`src/rtl/axi_cnt_pkg.sv`:
```
// axi_cnt_pkg: shared states, config word indices and control/status bit positions
package axi_cnt_pkg;
    typedef enum logic [2:0] {IDLE, SEND, RESP, GAP, DONE} state_e;
    localparam int CFG_CTRL   = 0;
    localparam int CFG_BASE   = 1;
    localparam int CFG_START  = 2;
    localparam int CFG_COUNT  = 3;
    localparam int CFG_STEP   = 4;
    localparam int CFG_GAP    = 5;
    localparam int CTRL_START = 0;
    localparam int CTRL_ABORT = 1;
    localparam int ST_BUSY    = 0;
    localparam int ST_DONE    = 1;
    localparam int ST_ERR     = 2;
endpackage

```
`src/rtl/axi_cnt_master_if.sv`:
```
// axi_cnt_master_if: AXI-Lite write-only channel bundle (AW, W, B)
interface axi_cnt_master_if #(
    parameter int ADDR_WIDTH = 32,
    parameter int DATA_WIDTH = 32
);
    logic [ADDR_WIDTH-1:0] awaddr_o;
    logic                  awvalid_o;
    logic                  awready_i;
    logic [DATA_WIDTH-1:0] wdata_o;
    logic [3:0]            wstrb_o;
    logic                  wvalid_o;
    logic                  wready_i;
    logic [1:0]            bresp_i;
    logic                  bvalid_i;
    logic                  bready_o;
    modport master (
        output awaddr_o, awvalid_o, wdata_o, wstrb_o, wvalid_o, bready_o,
        input  awready_i, wready_i, bresp_i, bvalid_i
    );
    modport slave (
        input  awaddr_o, awvalid_o, wdata_o, wstrb_o, wvalid_o, bready_o,
        output awready_i, wready_i, bresp_i, bvalid_i
    );
endinterface

```
`src/rtl/axi_lite_wr_beat.sv`:
```
// axi_lite_wr_beat: one AXI-Lite write beat with registered valids/ready; go loads the payload
module axi_lite_wr_beat #(
    parameter int ADDR_WIDTH = 32,
    parameter int DATA_WIDTH = 32
) (
    input  logic                  clk,
    input  logic                  areset,
    input  logic                  go,
    input  logic [ADDR_WIDTH-1:0] addr_i,
    input  logic [DATA_WIDTH-1:0] data_i,
    output logic                  aw_w_done_o,
    output logic                  b_done_o,
    output logic [1:0]            bresp_o,
    axi_cnt_master_if.master      bus
);
    logic                  awvalid_q, awvalid_d, wvalid_q, wvalid_d, bready_q, bready_d;
    logic [ADDR_WIDTH-1:0] awaddr_q, awaddr_d;
    logic [DATA_WIDTH-1:0] wdata_q, wdata_d;
    logic [3:0]            wstrb_q, wstrb_d;

    always_comb begin
        awvalid_d   = go | (awvalid_q & ~bus.awready_i);
        wvalid_d    = go | (wvalid_q & ~bus.wready_i);
        // last outstanding AW/W handshake completes this cycle
        aw_w_done_o = (awvalid_q | wvalid_q) & ~(awvalid_q & ~bus.awready_i) & ~(wvalid_q & ~bus.wready_i);
        b_done_o    = bready_q & bus.bvalid_i;
        bready_d    = aw_w_done_o | (bready_q & ~bus.bvalid_i);
        awaddr_d    = go ? addr_i : awaddr_q;
        wdata_d     = go ? data_i : wdata_q;
        wstrb_d     = go ? 4'hF : wstrb_q;
        bresp_o     = bus.bresp_i;
    end

    always_ff @(posedge clk) begin
        if (!areset) begin
            awvalid_q <= 1'b0;
            wvalid_q  <= 1'b0;
            bready_q  <= 1'b0;
            awaddr_q  <= '0;
            wdata_q   <= '0;
            wstrb_q   <= '0;
        end else begin
            awvalid_q <= awvalid_d;
            wvalid_q  <= wvalid_d;
            bready_q  <= bready_d;
            awaddr_q  <= awaddr_d;
            wdata_q   <= wdata_d;
            wstrb_q   <= wstrb_d;
        end
    end

    assign bus.awvalid_o = awvalid_q;
    assign bus.wvalid_o  = wvalid_q;
    assign bus.bready_o  = bready_q;
    assign bus.awaddr_o  = awaddr_q;
    assign bus.wdata_o   = wdata_q;
    assign bus.wstrb_o   = wstrb_q;
endmodule

```
`src/rtl/axi_cnt_master.sv`:
```
// axi_cnt_master: writes N counting words over AXI-Lite; AXI_CNT_STOP_ON_ERR_EN ends a run on the first error response
module axi_cnt_master
    import axi_cnt_pkg::*;
#(
    parameter int DATA_WIDTH    = 32,
    parameter int ADDR_WIDTH    = 32,
    parameter int BRAM_QUANTITY = 6
) (
    input  logic                  clk,
    input  logic                  areset,
    input  logic [DATA_WIDTH-1:0] cfg_i [BRAM_QUANTITY],
    output logic [2:0]            status_o,
    axi_cnt_master_if.master      bus
);
`ifdef AXI_CNT_STOP_ON_ERR_EN
    localparam bit STOP_ON_ERR = 1'b1;
`else
    localparam bit STOP_ON_ERR = 1'b0;
`endif
    state_e                state_q, state_d;
    logic                  start_hist_q;
    logic [DATA_WIDTH-1:0] base_q, base_d, count_q, count_d, step_q, step_d, gap_q, gap_d;
    logic [DATA_WIDTH-1:0] idx_q, idx_d, data_q, data_d, gap_cnt_q, gap_cnt_d;
    logic                  err_q, err_d, abort_q, abort_d;
    logic                  start_edge, abort_now, go, aw_w_done, b_done, unused_cfg;
    logic [1:0]            bresp;
    logic [ADDR_WIDTH-1:0] beat_addr;

    assign unused_cfg = ^cfg_i[CFG_CTRL][DATA_WIDTH-1:2];

    always_comb begin
        start_edge = cfg_i[CFG_CTRL][CTRL_START] & ~start_hist_q;
        abort_now  = cfg_i[CFG_CTRL][CTRL_ABORT];
        state_d    = state_q;
        base_d     = base_q;
        count_d    = count_q;
        step_d     = step_q;
        gap_d      = gap_q;
        idx_d      = idx_q;
        data_d     = data_q;
        gap_cnt_d  = gap_cnt_q;
        err_d      = err_q;
        abort_d    = abort_q;
        case (state_q)
            IDLE, DONE: if (start_edge) begin
                base_d  = cfg_i[CFG_BASE];
                count_d = cfg_i[CFG_COUNT];
                step_d  = cfg_i[CFG_STEP];
                gap_d   = cfg_i[CFG_GAP];
                idx_d   = '0;
                data_d  = cfg_i[CFG_START];
                err_d   = 1'b0;
                abort_d = 1'b0;
                state_d = (cfg_i[CFG_COUNT] == '0) ? DONE : SEND;
            end
            SEND: begin
                abort_d = abort_q | abort_now;
                state_d = aw_w_done ? RESP : SEND;
            end
            RESP: begin
                abort_d = abort_q | abort_now;
                if (b_done) begin
                    idx_d     = idx_q + DATA_WIDTH'(1);
                    data_d    = data_q + step_q;
                    err_d     = err_q | (bresp != 2'b00);
                    gap_cnt_d = gap_q;
                    state_d   = (idx_d == count_q || abort_d || (STOP_ON_ERR && bresp != 2'b00)) ? DONE :
                                (gap_q != '0) ? GAP : SEND;
                end
            end
            GAP: begin
                gap_cnt_d = gap_cnt_q - DATA_WIDTH'(1);
                state_d   = abort_now ? DONE : (gap_cnt_q == DATA_WIDTH'(1)) ? SEND : GAP;
            end
            default: state_d = IDLE;
        endcase
        // payload is loaded into the beat on every entry to SEND
        go        = (state_d == SEND) && (state_q != SEND);
        beat_addr = ADDR_WIDTH'(base_d) + (ADDR_WIDTH'(idx_d) << 2);
    end

    always_ff @(posedge clk) begin
        if (!areset) begin
            state_q      <= IDLE;
            start_hist_q <= 1'b0;
            base_q       <= '0;
            count_q      <= '0;
            step_q       <= '0;
            gap_q        <= '0;
            idx_q        <= '0;
            data_q       <= '0;
            gap_cnt_q    <= '0;
            err_q        <= 1'b0;
            abort_q      <= 1'b0;
        end else begin
            state_q      <= state_d;
            start_hist_q <= cfg_i[CFG_CTRL][CTRL_START];
            base_q       <= base_d;
            count_q      <= count_d;
            step_q       <= step_d;
            gap_q        <= gap_d;
            idx_q        <= idx_d;
            data_q       <= data_d;
            gap_cnt_q    <= gap_cnt_d;
            err_q        <= err_d;
            abort_q      <= abort_d;
        end
    end

    assign status_o[ST_BUSY] = state_q inside {SEND, RESP, GAP};
    assign status_o[ST_DONE] = state_q == DONE;
    assign status_o[ST_ERR]  = err_q;

    axi_lite_wr_beat #(
        .ADDR_WIDTH(ADDR_WIDTH),
        .DATA_WIDTH(DATA_WIDTH)
    ) u_beat (
        .clk         (clk),
        .areset      (areset),
        .go          (go),
        .addr_i      (beat_addr),
        .data_i      (data_d),
        .aw_w_done_o (aw_w_done),
        .b_done_o    (b_done),
        .bresp_o     (bresp),
        .bus         (bus)
    );
endmodule

```
`src/flat_wrapper.sv`:
```
// flat-port wrapper written by rule: the top's interface ports become plain ports
module axi_cnt_master_flat import axi_cnt_pkg::*;
#(
    parameter int DATA_WIDTH    = 32,
    parameter int ADDR_WIDTH    = 32,
    parameter int BRAM_QUANTITY = 6
)
  (clk, areset, cfg_i, status_o, bus_awaddr_o, bus_awvalid_o, bus_wdata_o, bus_wstrb_o, bus_wvalid_o, bus_bready_o, bus_awready_i, bus_wready_i, bus_bresp_i, bus_bvalid_i);
  axi_cnt_master_if #(.ADDR_WIDTH(ADDR_WIDTH), .DATA_WIDTH(DATA_WIDTH)) bus_i ();
  input  logic clk;
  input  logic areset;
  input  logic [DATA_WIDTH-1:0] cfg_i[BRAM_QUANTITY];
  output logic [2:0] status_o;
  output wire logic [$bits(bus_i.awaddr_o)-1:0] bus_awaddr_o;
  output wire logic [$bits(bus_i.awvalid_o)-1:0] bus_awvalid_o;
  output wire logic [$bits(bus_i.wdata_o)-1:0] bus_wdata_o;
  output wire logic [$bits(bus_i.wstrb_o)-1:0] bus_wstrb_o;
  output wire logic [$bits(bus_i.wvalid_o)-1:0] bus_wvalid_o;
  output wire logic [$bits(bus_i.bready_o)-1:0] bus_bready_o;
  input wire logic [$bits(bus_i.awready_i)-1:0] bus_awready_i;
  input wire logic [$bits(bus_i.wready_i)-1:0] bus_wready_i;
  input wire logic [$bits(bus_i.bresp_i)-1:0] bus_bresp_i;
  input wire logic [$bits(bus_i.bvalid_i)-1:0] bus_bvalid_i;
  assign bus_awaddr_o = bus_i.awaddr_o;
  assign bus_awvalid_o = bus_i.awvalid_o;
  assign bus_wdata_o = bus_i.wdata_o;
  assign bus_wstrb_o = bus_i.wstrb_o;
  assign bus_wvalid_o = bus_i.wvalid_o;
  assign bus_bready_o = bus_i.bready_o;
  assign bus_i.awready_i = bus_awready_i;
  assign bus_i.wready_i = bus_wready_i;
  assign bus_i.bresp_i = bus_bresp_i;
  assign bus_i.bvalid_i = bus_bvalid_i;
  axi_cnt_master #(.DATA_WIDTH(DATA_WIDTH), .ADDR_WIDTH(ADDR_WIDTH), .BRAM_QUANTITY(BRAM_QUANTITY)) u_core (.clk(clk), .areset(areset), .cfg_i(cfg_i), .status_o(status_o), .bus(bus_i));
endmodule
```
`config.mk`:
```
export PLATFORM = ihp-sg13g2
export DESIGN_NAME = axi_cnt_master_flat
export DESIGN_NICKNAME = d
export VERILOG_FILES = /design/src/rtl/axi_cnt_pkg.sv /design/src/rtl/axi_cnt_master_if.sv /design/src/rtl/axi_lite_wr_beat.sv /design/src/rtl/axi_cnt_master.sv /design/src/flat_wrapper.sv
export SDC_FILE = /design/constraint.sdc
export NUM_CORES = 1
export LEC_CHECK = 0
export ABC_AREA = 1
export BUFFER_PORTS_ARGS = -buffer_cell sg13g2_buf_2
export CAP_MARGIN = 10
export CORE_MARGIN = 24
export CORE_UTILIZATION = 28
export DETAILED_ROUTE_END_ITERATION = 12
export HOLD_SLACK_MARGIN = 0.03
export PLACE_DENSITY = 0.5
export SLEW_MARGIN = 30
export SYNTH_ARGS = -nofsm -noshare
export SYNTH_HDL_FRONTEND = slang
export SYNTH_SLANG_ARGS = --single-unit
```
`constraint.sdc`:
```
create_clock -name clk -period 7.4 [get_ports clk]
set_input_delay 1.11 -clock clk [delete_from_list [all_inputs] [get_ports clk]]
set_output_delay 1.11 -clock clk [all_outputs]
set_load 0.01 [all_outputs]
```
==> out/metrics.csv, run 1 <==
metric,value,unit
dieHeight,381.3,um
holdBufCountCts,0,
diodes,0,
final_antenna_net_count,0,
synth.ff_latch_count,298,
multi_input_area,13410,sq um
fmax,188.6,MHz
min_period_over_period,71.66,%
die-area,145400,sq um
wl_metal4,875,um
instances_no_fill,2733,
hold_violations,0,
cts_resized,0,
setup_violations,0,
grt_pass1_vias,15600,
ys.flop_type,dfrbpq_1,
synthMostInstantiatedCell,dfrbpq_1,
grt_pass1_wl,110800,um
status,"finished, final reports clean",
crit_required,7560,ps
fin_setup_tns,0,ps
drv_fanout,0,
drt_iter0_drc,582,
timing_worst_setup_path_type,register to register,
num_vias,14920,
grt_setup_unrepaired,false,
crit_slowest_cell,buf_1,
fin_nets,2931,
synth_common_cells,"dfrbpq_1 (298), nand2_1 (278), inv_1 (244)",
tightest_slew,570.4,ps
yosysTopAreaCell,dfrbpq_1,
maxCapViolCount,0,
metal3_wirelength,33530,um
fin_crit,5303,ps
first_pass_iters,4,
synth_area_per_cell,14.54,sq um
syn_area,31110,sq um
synth_area_leaders,"dfrbpq_1 (47%), o21ai_1 (6.9%), nand2_1 (6.5%)",
drt-total-wl,74180,um
dp_hpwl,60530,um
maxSlewHeadroom,77.25,%
remaining_drc_errors,0,
start_kind,register,
path_buf_inv,5,
routedWlPerCell,27.14,um
clock_sinks,298,
cts_buffer_depth,3,
via_per_inst,5.459,
io_pins,273,
grt_max_degree,9,
cts_tree,done,
clock_skew,11.47,ps
synth.yosys.seq_area_share,46.93,%
core,109600,sq um
wl_metal2,39740,um
regArea,14600,sq um
power_per_cell_area,120.5,nW/um^2
netlist_instances,2140,
cts_buffers,47,
maxSlewViolCount,0,
post-cts-setup-buffer-count,0,
yosysTopAreaCellShare,46.93,%
path_max_fanout,8,
globalplace.congestion,0.5261,
overflow,0,
p_leak,4677,nW
crit_top_cell,nand3_1,
max_stage_delay,310,ps
dp_cells,2683,
synth_cell_type_count,38,
io_buffers,242,
synth.yosys.warnings,1,
htree_levels,3,
antenna_found_initial,0,
clock_latency,290,ps
tap_cells,0,
arrival,5460,ps
cp_top_family,simple AND/OR/NAND/NOR gates,
row_count,87,
gr-usage-all-layers,6.613,%
fill_cells,7297,
ir_drop,3.136,mV
crit_path_end_kind,register,
die_w,381.3,um
clockRootBuffer,buf_16,
drive_above_1_share,14.12,%
area_growth,19.14,%
hold_class,register to register,
clkSlewWorstSetupHoldPaths,20,ps
initial_core_util,28.40,%
-- area by class of cell --
class | instances | share of cell area (%)
Tie cell | 298 | 5.835
Inverter | 251 | 3.770
Multi-Input combinational cell | 1452 | 36.18
Clock buffer | 50 | 6.119
Sequential cell | 298 | 39.39
Timing Repair Buffer | 384 | 8.704
-- metal layers --
| layer | vias to the layer above | share of wire (%) | global-route usage [%] |
|---|---|---|---|
| Metal3 | 182 | 45 | 10.97 |
| Metal2 | 6623 | 54 | 15.93 |
| Metal4 | 2 | 1.2 | 0.01744 |
| Metal1 | 8113 | - | - |
| Metal5 | - | 0.030 | 0 |
-- layout by cell type, fill, tap and decap left out, drive strengths merged --
master | netlist | routed
buf | 138 | 434
dfrbpq | 298 | 298
tiehi | 1 | 298
nand2 | 293 | 293
a21oi | 253 | 253
inv | 251 | 251
o21ai | 237 | 237
nor2 | 220 | 220
nand2b | 124 | 124
nand3 | 78 | 78
xnor2 | 57 | 57
a22oi | 34 | 34
a221oi | 29 | 29
nor4 | 26 | 26
nor2b | 24 | 24
nor3 | 20 | 20
xor2 | 16 | 16
nand4 | 12 | 12
and2 | 10 | 10
a21o | 7 | 7
or2 | 5 | 5
nand3b | 4 | 4
and3 | 2 | 2
and4 | 1 | 1
-- cells by family after synthesis --
group,Yosys count,share of synthesized area [%]
XOR/XNOR,73,3.406
other,1,0.02333
AND/OR/NAND/NOR,819,21.66
AO/OA/AOI/OAI,560,18.04
flip-flops,298,46.93
buffers and inverters,389,9.944
-- flip-flops by register name (all words and copies together) (netlist names), 3 cells and up --
register	cells
u_core.base_q	32
u_core.step_q	32
u_core.data_q	32
u_core.u_beat.bus.awaddr_o	32
u_core.gap_cnt_q	32
u_core.state_q	3
u_core.u_beat.bus.wdata_o	32
u_core.idx_q	32
u_core.gap_q	32
u_core.count_q	32
-- through the flow --
stage | utilization, % | instance area (sq um) | hold WS, ps | power [mW] | setup slack, ps
after CTS | 33.83 | 37060 | 288.5 | 4.502 | 1935
after global routing | 33.83 | 37060 | 306.7 | 4.647 | 1358
after global placement | 31.76 | 34790 | 280.1 | 2.976 | 2086
after detailed placement | 31.76 | 34790 | 279.8 | 2.984 | 1982
after floorplan | - | 33270 | 275.4 | 2.813 | 3340
final | 33.83 | 37060 | 283.3 | 4.468 | 2097
-- worst min-delay path: cells and delay by family (launching register included) --
kind | cells | cell delay (ps)
flops | 1 | 170
compound gates | 1 | 50
buf+inv | 1 | 30
-- worst paths after layout --
kind	endpoint	slack, ps	startpoint	cells after the start
hold reg to reg	u_core.u_beat.bus.awaddr_o[8]$_SDFFE_PN0P_	280	u_core.u_beat.bus.awaddr_o[8]$_SDFFE_PN0P_	2
setup reg to reg	u_core.u_beat.bus.awaddr_o[15]$_SDFFE_PN0P_	2100	u_core.idx_q[0]$_SDFF_PN0_	33
hold / removal	u_core.u_beat.bus.awaddr_o[8]$_SDFFE_PN0P_	280	u_core.u_beat.bus.awaddr_o[8]$_SDFFE_PN0P_	2
setup / recovery	u_core.u_beat.bus.awaddr_o[15]$_SDFFE_PN0P_	2100	u_core.idx_q[0]$_SDFF_PN0_	33
-- power breakdown --
part | internal [mW] | switching (mW) | total (mW)
clock | 0.983 | 0.521 | 1.51
sequential | 2.36 | 0.0496 | 2.40
combinational | 0.197 | 0.358 | 0.555
(Power assumes the default switching activity.)
==> inputs of run 2 (changes only) <==
Settings changed: PLACE_DENSITY 0.5 to 0.52.
Clock period 7.4 ns to 4.8 ns, I/O delays scaled along.
==> out/metrics.csv, run 2 (synthesis results as in run 1) <==
metric,value,unit
status,"finished, final reports clean",
max_stage_delay,210,ps
start_kind,register,
io_pins,273,
row_count,87,
crit_slowest_cell,dfrbpq_1,
hold_class,register to register,
routedWlPerCell,26.85,um
num_vias,14990,
fmax,230.8,MHz
grt_pass1_wl,110100,um
hold_depth,2,
maxSlewHeadroom,71.73,%
htree_levels,3,
power_per_cell_area,184.7,nW/um^2
dp_cells,2700,
wl_metal4,1189,um
globalplace.congestion,0.5421,
first_pass_iters,5,
overflow,0,
core,109600,sq um
tap_cells,0,
area_growth,20.06,%
metal3_wirelength,33430,um
dp_hpwl,60810,um
clock_skew,8.511,ps
antenna_found_initial,0,
maxSlewViolCount,0,
tightest_slew,708.8,ps
cts_buffers,47,
arrival,4490,ps
crit_required,4950,ps
drt-total-wl,73930,um
die-area,145400,sq um
dieHeight,381.3,um
remaining_drc_errors,0,
cts_tree,done,
clock_sinks,298,
final_cell_mix,"dfrbpq_1 (298), tiehi (298), nand2_1 (278), buf_2 (256), inv_1 (244)",
initial_core_util,28.40,%
setup_violations,0,
r2r_cells,36,
holdBufCountCts,0,
diodes,0,
wl_metal2,39310,um
clockRootBuffer,buf_16,
postPlaceCellArea,35030,sq um
fin_crit,4333,ps
crit_top_cell,nor2_2,
crit_path_end_kind,register,
clkSlewWorstSetupHoldPaths,30,ps
drv_fanout,0,
utilization,34.10,%
min_period_over_period,90.28,%
fill_cells,7283,
final_antenna_net_count,0,
ir_drop,4.745,mV
finalInstanceArea,37350,sq um
die_w,381.3,um
gr-usage-all-layers,6.553,%
hold_violations,0,
instances_no_fill,2754,
via_per_inst,5.442,
io_buffers,242,
maxCapViolCount,0,
grt_max_degree,9,
clock_latency,280,ps
p_leak,4669,nW
grt_pass1_vias,15510,
cts_buffer_depth,3,
path_max_fanout,8,
fin_setup_tns,0,ps
drive_above_1_share,14.74,%
timing_worst_setup_path_type,register to register,
drt_iter0_drc,720,
power,6.900,mW
fin_nets,2952,
[run 2: changes by cell type in the layout (fill, tap and decap cells not counted), sizes merged]
cell	delta
buf	+21
[run 2: worst paths after layout]
| kind | startpoint | end | slack (ps) |
|---|---|---|---|
| max | u_core.idx_q[1]$_SDFF_PN0_ | u_core.u_beat.bus.wdata_o[12]$_SDFFE_PN0P_ | 470 |
| min | u_core.u_beat.bus.awaddr_o[8]$_SDFFE_PN0P_ | u_core.u_beat.bus.awaddr_o[8]$_SDFFE_PN0P_ | 290 |
| max reg2reg | u_core.idx_q[1]$_SDFF_PN0_ | u_core.u_beat.bus.wdata_o[12]$_SDFFE_PN0P_ | 470 |
| min reg2reg | u_core.u_beat.bus.awaddr_o[8]$_SDFFE_PN0P_ | u_core.u_beat.bus.awaddr_o[8]$_SDFFE_PN0P_ | 290 |
[run 2: metal layers]
| layer | part of all wire, % | global-route usage [%] | vias to the layer above |
|---|---|---|---|
| Metal5 | 0 | 0 | - |
| Metal4 | 1.6 | 0.1337 | 0 |
| Metal3 | 45 | 10.83 | 170 |
| Metal2 | 53 | 15.72 | 6644 |
| Metal1 | - | - | 8173 |
[run 2: timing repair]
| action | 4_1_cts | 5_1_grt |
|---|---|---|
| setup buffers | 0 | 4 |
| endpoints found under the hold margin | 0 | 0 |
| endpoints found under the setup margin | 0 | 64 |
| resized for setup | 0 | 4 |
[run 2: cell type report]
class,instances,area (sq um),share of cell area [%]
Clock buffer,50,2268,6.072
Inverter,251,1397,3.740
Multi-Input combinational cell,1452,13410,35.90
Sequential cell,298,14600,39.08
Tie cell,298,2163,5.790
Timing Repair Buffer,405,3514,9.409
[run 2: metrics by stage]
step	hold WS, ps	worst slack (ps)
2_1_floorplan	275.4	1130
3_3_place_gp	280.8	329.5
3_5_place_dp	281.4	145.0
4_1_cts	289.8	121.3
5_1_grt	309.3	-26.23
6_report	287.1	466.6
[run 2: where the power goes]
| part | internal [mW] | switching, mW | total (mW) |
|---|---|---|---|
| Sequential | 3.63 | 0.0765 | 3.71 |
| Combinational | 0.321 | 0.554 | 0.875 |
| Clock | 1.52 | 0.798 | 2.32 |
[run 2: critical path, delay by kind of cell (launching register included)]
family	cells	cell delay (ps)
simple gates	26	3070
buf+inv	5	430
compound gates	4	390
flops	1	210
xor+xnor	1	80
==> inputs of run 3 (changes only) <==
Settings changed: PLACE_DENSITY 0.52 to 0.5.
Clock period 4.8 ns to 5.27 ns, I/O delays scaled along.
==> out/metrics.csv, run 3 (synthesis results as in run 1) <==
metric,value,unit
clockRootBuffer,buf_16,
maxSlewViolCount,0,
status,"finished, final reports clean",
fin_crit,4684,ps
globalplace.congestion,0.5285,
clock_sinks,298,
overflow,0,
fin_setup_tns,0,ps
io_buffers,242,
gr-usage-metal2,15.84,%
fin_nets,2947,
switchingPower,1.304,mW
seqPwrFrac,53.8,%
cts_buffer_depth,3,
crit_path_end_kind,register,
crit_required,5420,ps
drv_fanout,0,
grt_util_metal4,0,%
final_antenna_net_count,0,
clock_power_share,33.6,%
crit_slowest_cell,dfrbpq_1,
remaining_drc_errors,0,
htree_levels,3,
path_max_fanout,8,
initial_core_util,28.40,%
setup_ws,586.0,ps
via_per_inst,5.359,
p_sw_share,20.76,%
core,109600,sq um
tightest_slew,606.8,ps
maxCapViolCount,0,
ir_drop,1.678,mV
p_leak,4659,nW
final_cell_mix,"dfrbpq_1 (298), tiehi (298), nand2_1 (278), buf_2 (249), inv_1 (244)",
metal3_usage,11.11,%
clkSlewWorstSetupHoldPaths,30,ps
combinationalPowerShare,12.6,%
dieHeight,381.3,um
drt_iter0_drc,559,
area_growth,19.75,%
clock_skew,7.873,ps
die-area,145400,sq um
max_stage_delay,260,ps
start_kind,register,
grt_max_degree,9,
num_vias,14730,
diodes,0,
drive_above_1_share,14.48,%
routedWlPerCell,27.17,um
antenna_found_initial,0,
drt-total-wl,74690,um
row_count,87,
maxSlewHeadroom,75.80,%
hold_violations,0,
setup_violations,0,
holdBufCountCts,0,
tap_cells,0,
grt_setup_unrepaired,false,
first_pass_iters,4,
io_pins,273,
min_period_over_period,88.88,%
crit_top_cell,nor2_2,
arrival,4840,ps
p_int,4.974,mW
grt_pass1_wl,110700,um
hold_class,register to register,
power,6.283,mW
die_w,381.3,um
timing_worst_setup_path_type,register to register,
gr-usage-all-layers,6.631,%
cts_tree,done,
busiest_layer,Metal2,
dp_slack,319.2,ps
grt_pass1_vias,15470,
fmax,213.5,MHz
power_per_cell_area,168.6,nW/um^2
dp_hpwl,61130,um
cts_buffers,47,
clock_latency,280,ps
run 3: changes by cell type in the layout (fill, tap and decap cells not counted), sizes merged:
cell	change
buf	-5
run 3: layer usage:
layer   up-vias  wire length (um)
Metal1     8155                 -
Metal2     6483             40720
Metal3       95             33470
Metal4        0               493
Metal5        -                 0
run 3: through the flow:
stage	std cells	cell area [sq um]	hold WS, ps	util [%]
finish	2749	37260	289.4	34.01
global route	2749	37260	306.8	34.01
CTS	2747	37220	293.4	33.98
detailed placement	2697	34950	286.0	31.91
global placement	2697	34950	279.9	31.91
floorplan	2437	33270	275.4	-
run 3: final timing paths:
path                                                                  from                                         end  slack [ps]  cells after the start
worst max-delay path                            u_core.idx_q[0]$_SDFF_PN0_  u_core.u_beat.bus.wdata_o[12]$_SDFFE_PN0P_         590                     36
worst min-delay path            u_core.u_beat.bus.awaddr_o[8]$_SDFFE_PN0P_  u_core.u_beat.bus.awaddr_o[8]$_SDFFE_PN0P_         290                      2
worst max register to register                  u_core.idx_q[0]$_SDFF_PN0_  u_core.u_beat.bus.wdata_o[12]$_SDFFE_PN0P_         590                     36
worst min register to register  u_core.u_beat.bus.awaddr_o[8]$_SDFFE_PN0P_  u_core.u_beat.bus.awaddr_o[8]$_SDFFE_PN0P_         290                      2
run 3: timing repair:
action / in CTS / in global routing
setup buffers: 0 / 2
endpoints found under the setup margin: 0 / 36
resized for setup: 0 / 0
hold endpoints to repair: 0 / 0
run 3: worst max-delay path: cells and delay by family (launching register included):
family,cells,cell delay [ps]
buffers and inverters,5,480
flip-flops,1,260
XOR/XNOR,1,80
AND/OR/NAND/NOR,26,3270
AO/OA/AOI/OAI,4,470
run 3: cell type report:
type                            count  area, sq um
Inverter                          251         1397
Fill cell                        7358        72290
Clock buffer                       50         2268
Timing Repair Buffer              400         3418
Sequential cell                   298        14600
Multi-Input combinational cell   1452        13410
Tie cell                          298         2163
run 3: power groups by stage:
stage,Sequential [mW],Clock (mW),Combinational [mW]
floorplan,3.39,0,0.561
global placement,3.40,0,0.789
finish,3.38,2.11,0.793
global route,3.39,2.24,0.905
CTS,3.38,2.15,0.803
detailed placement,3.40,0,0.799
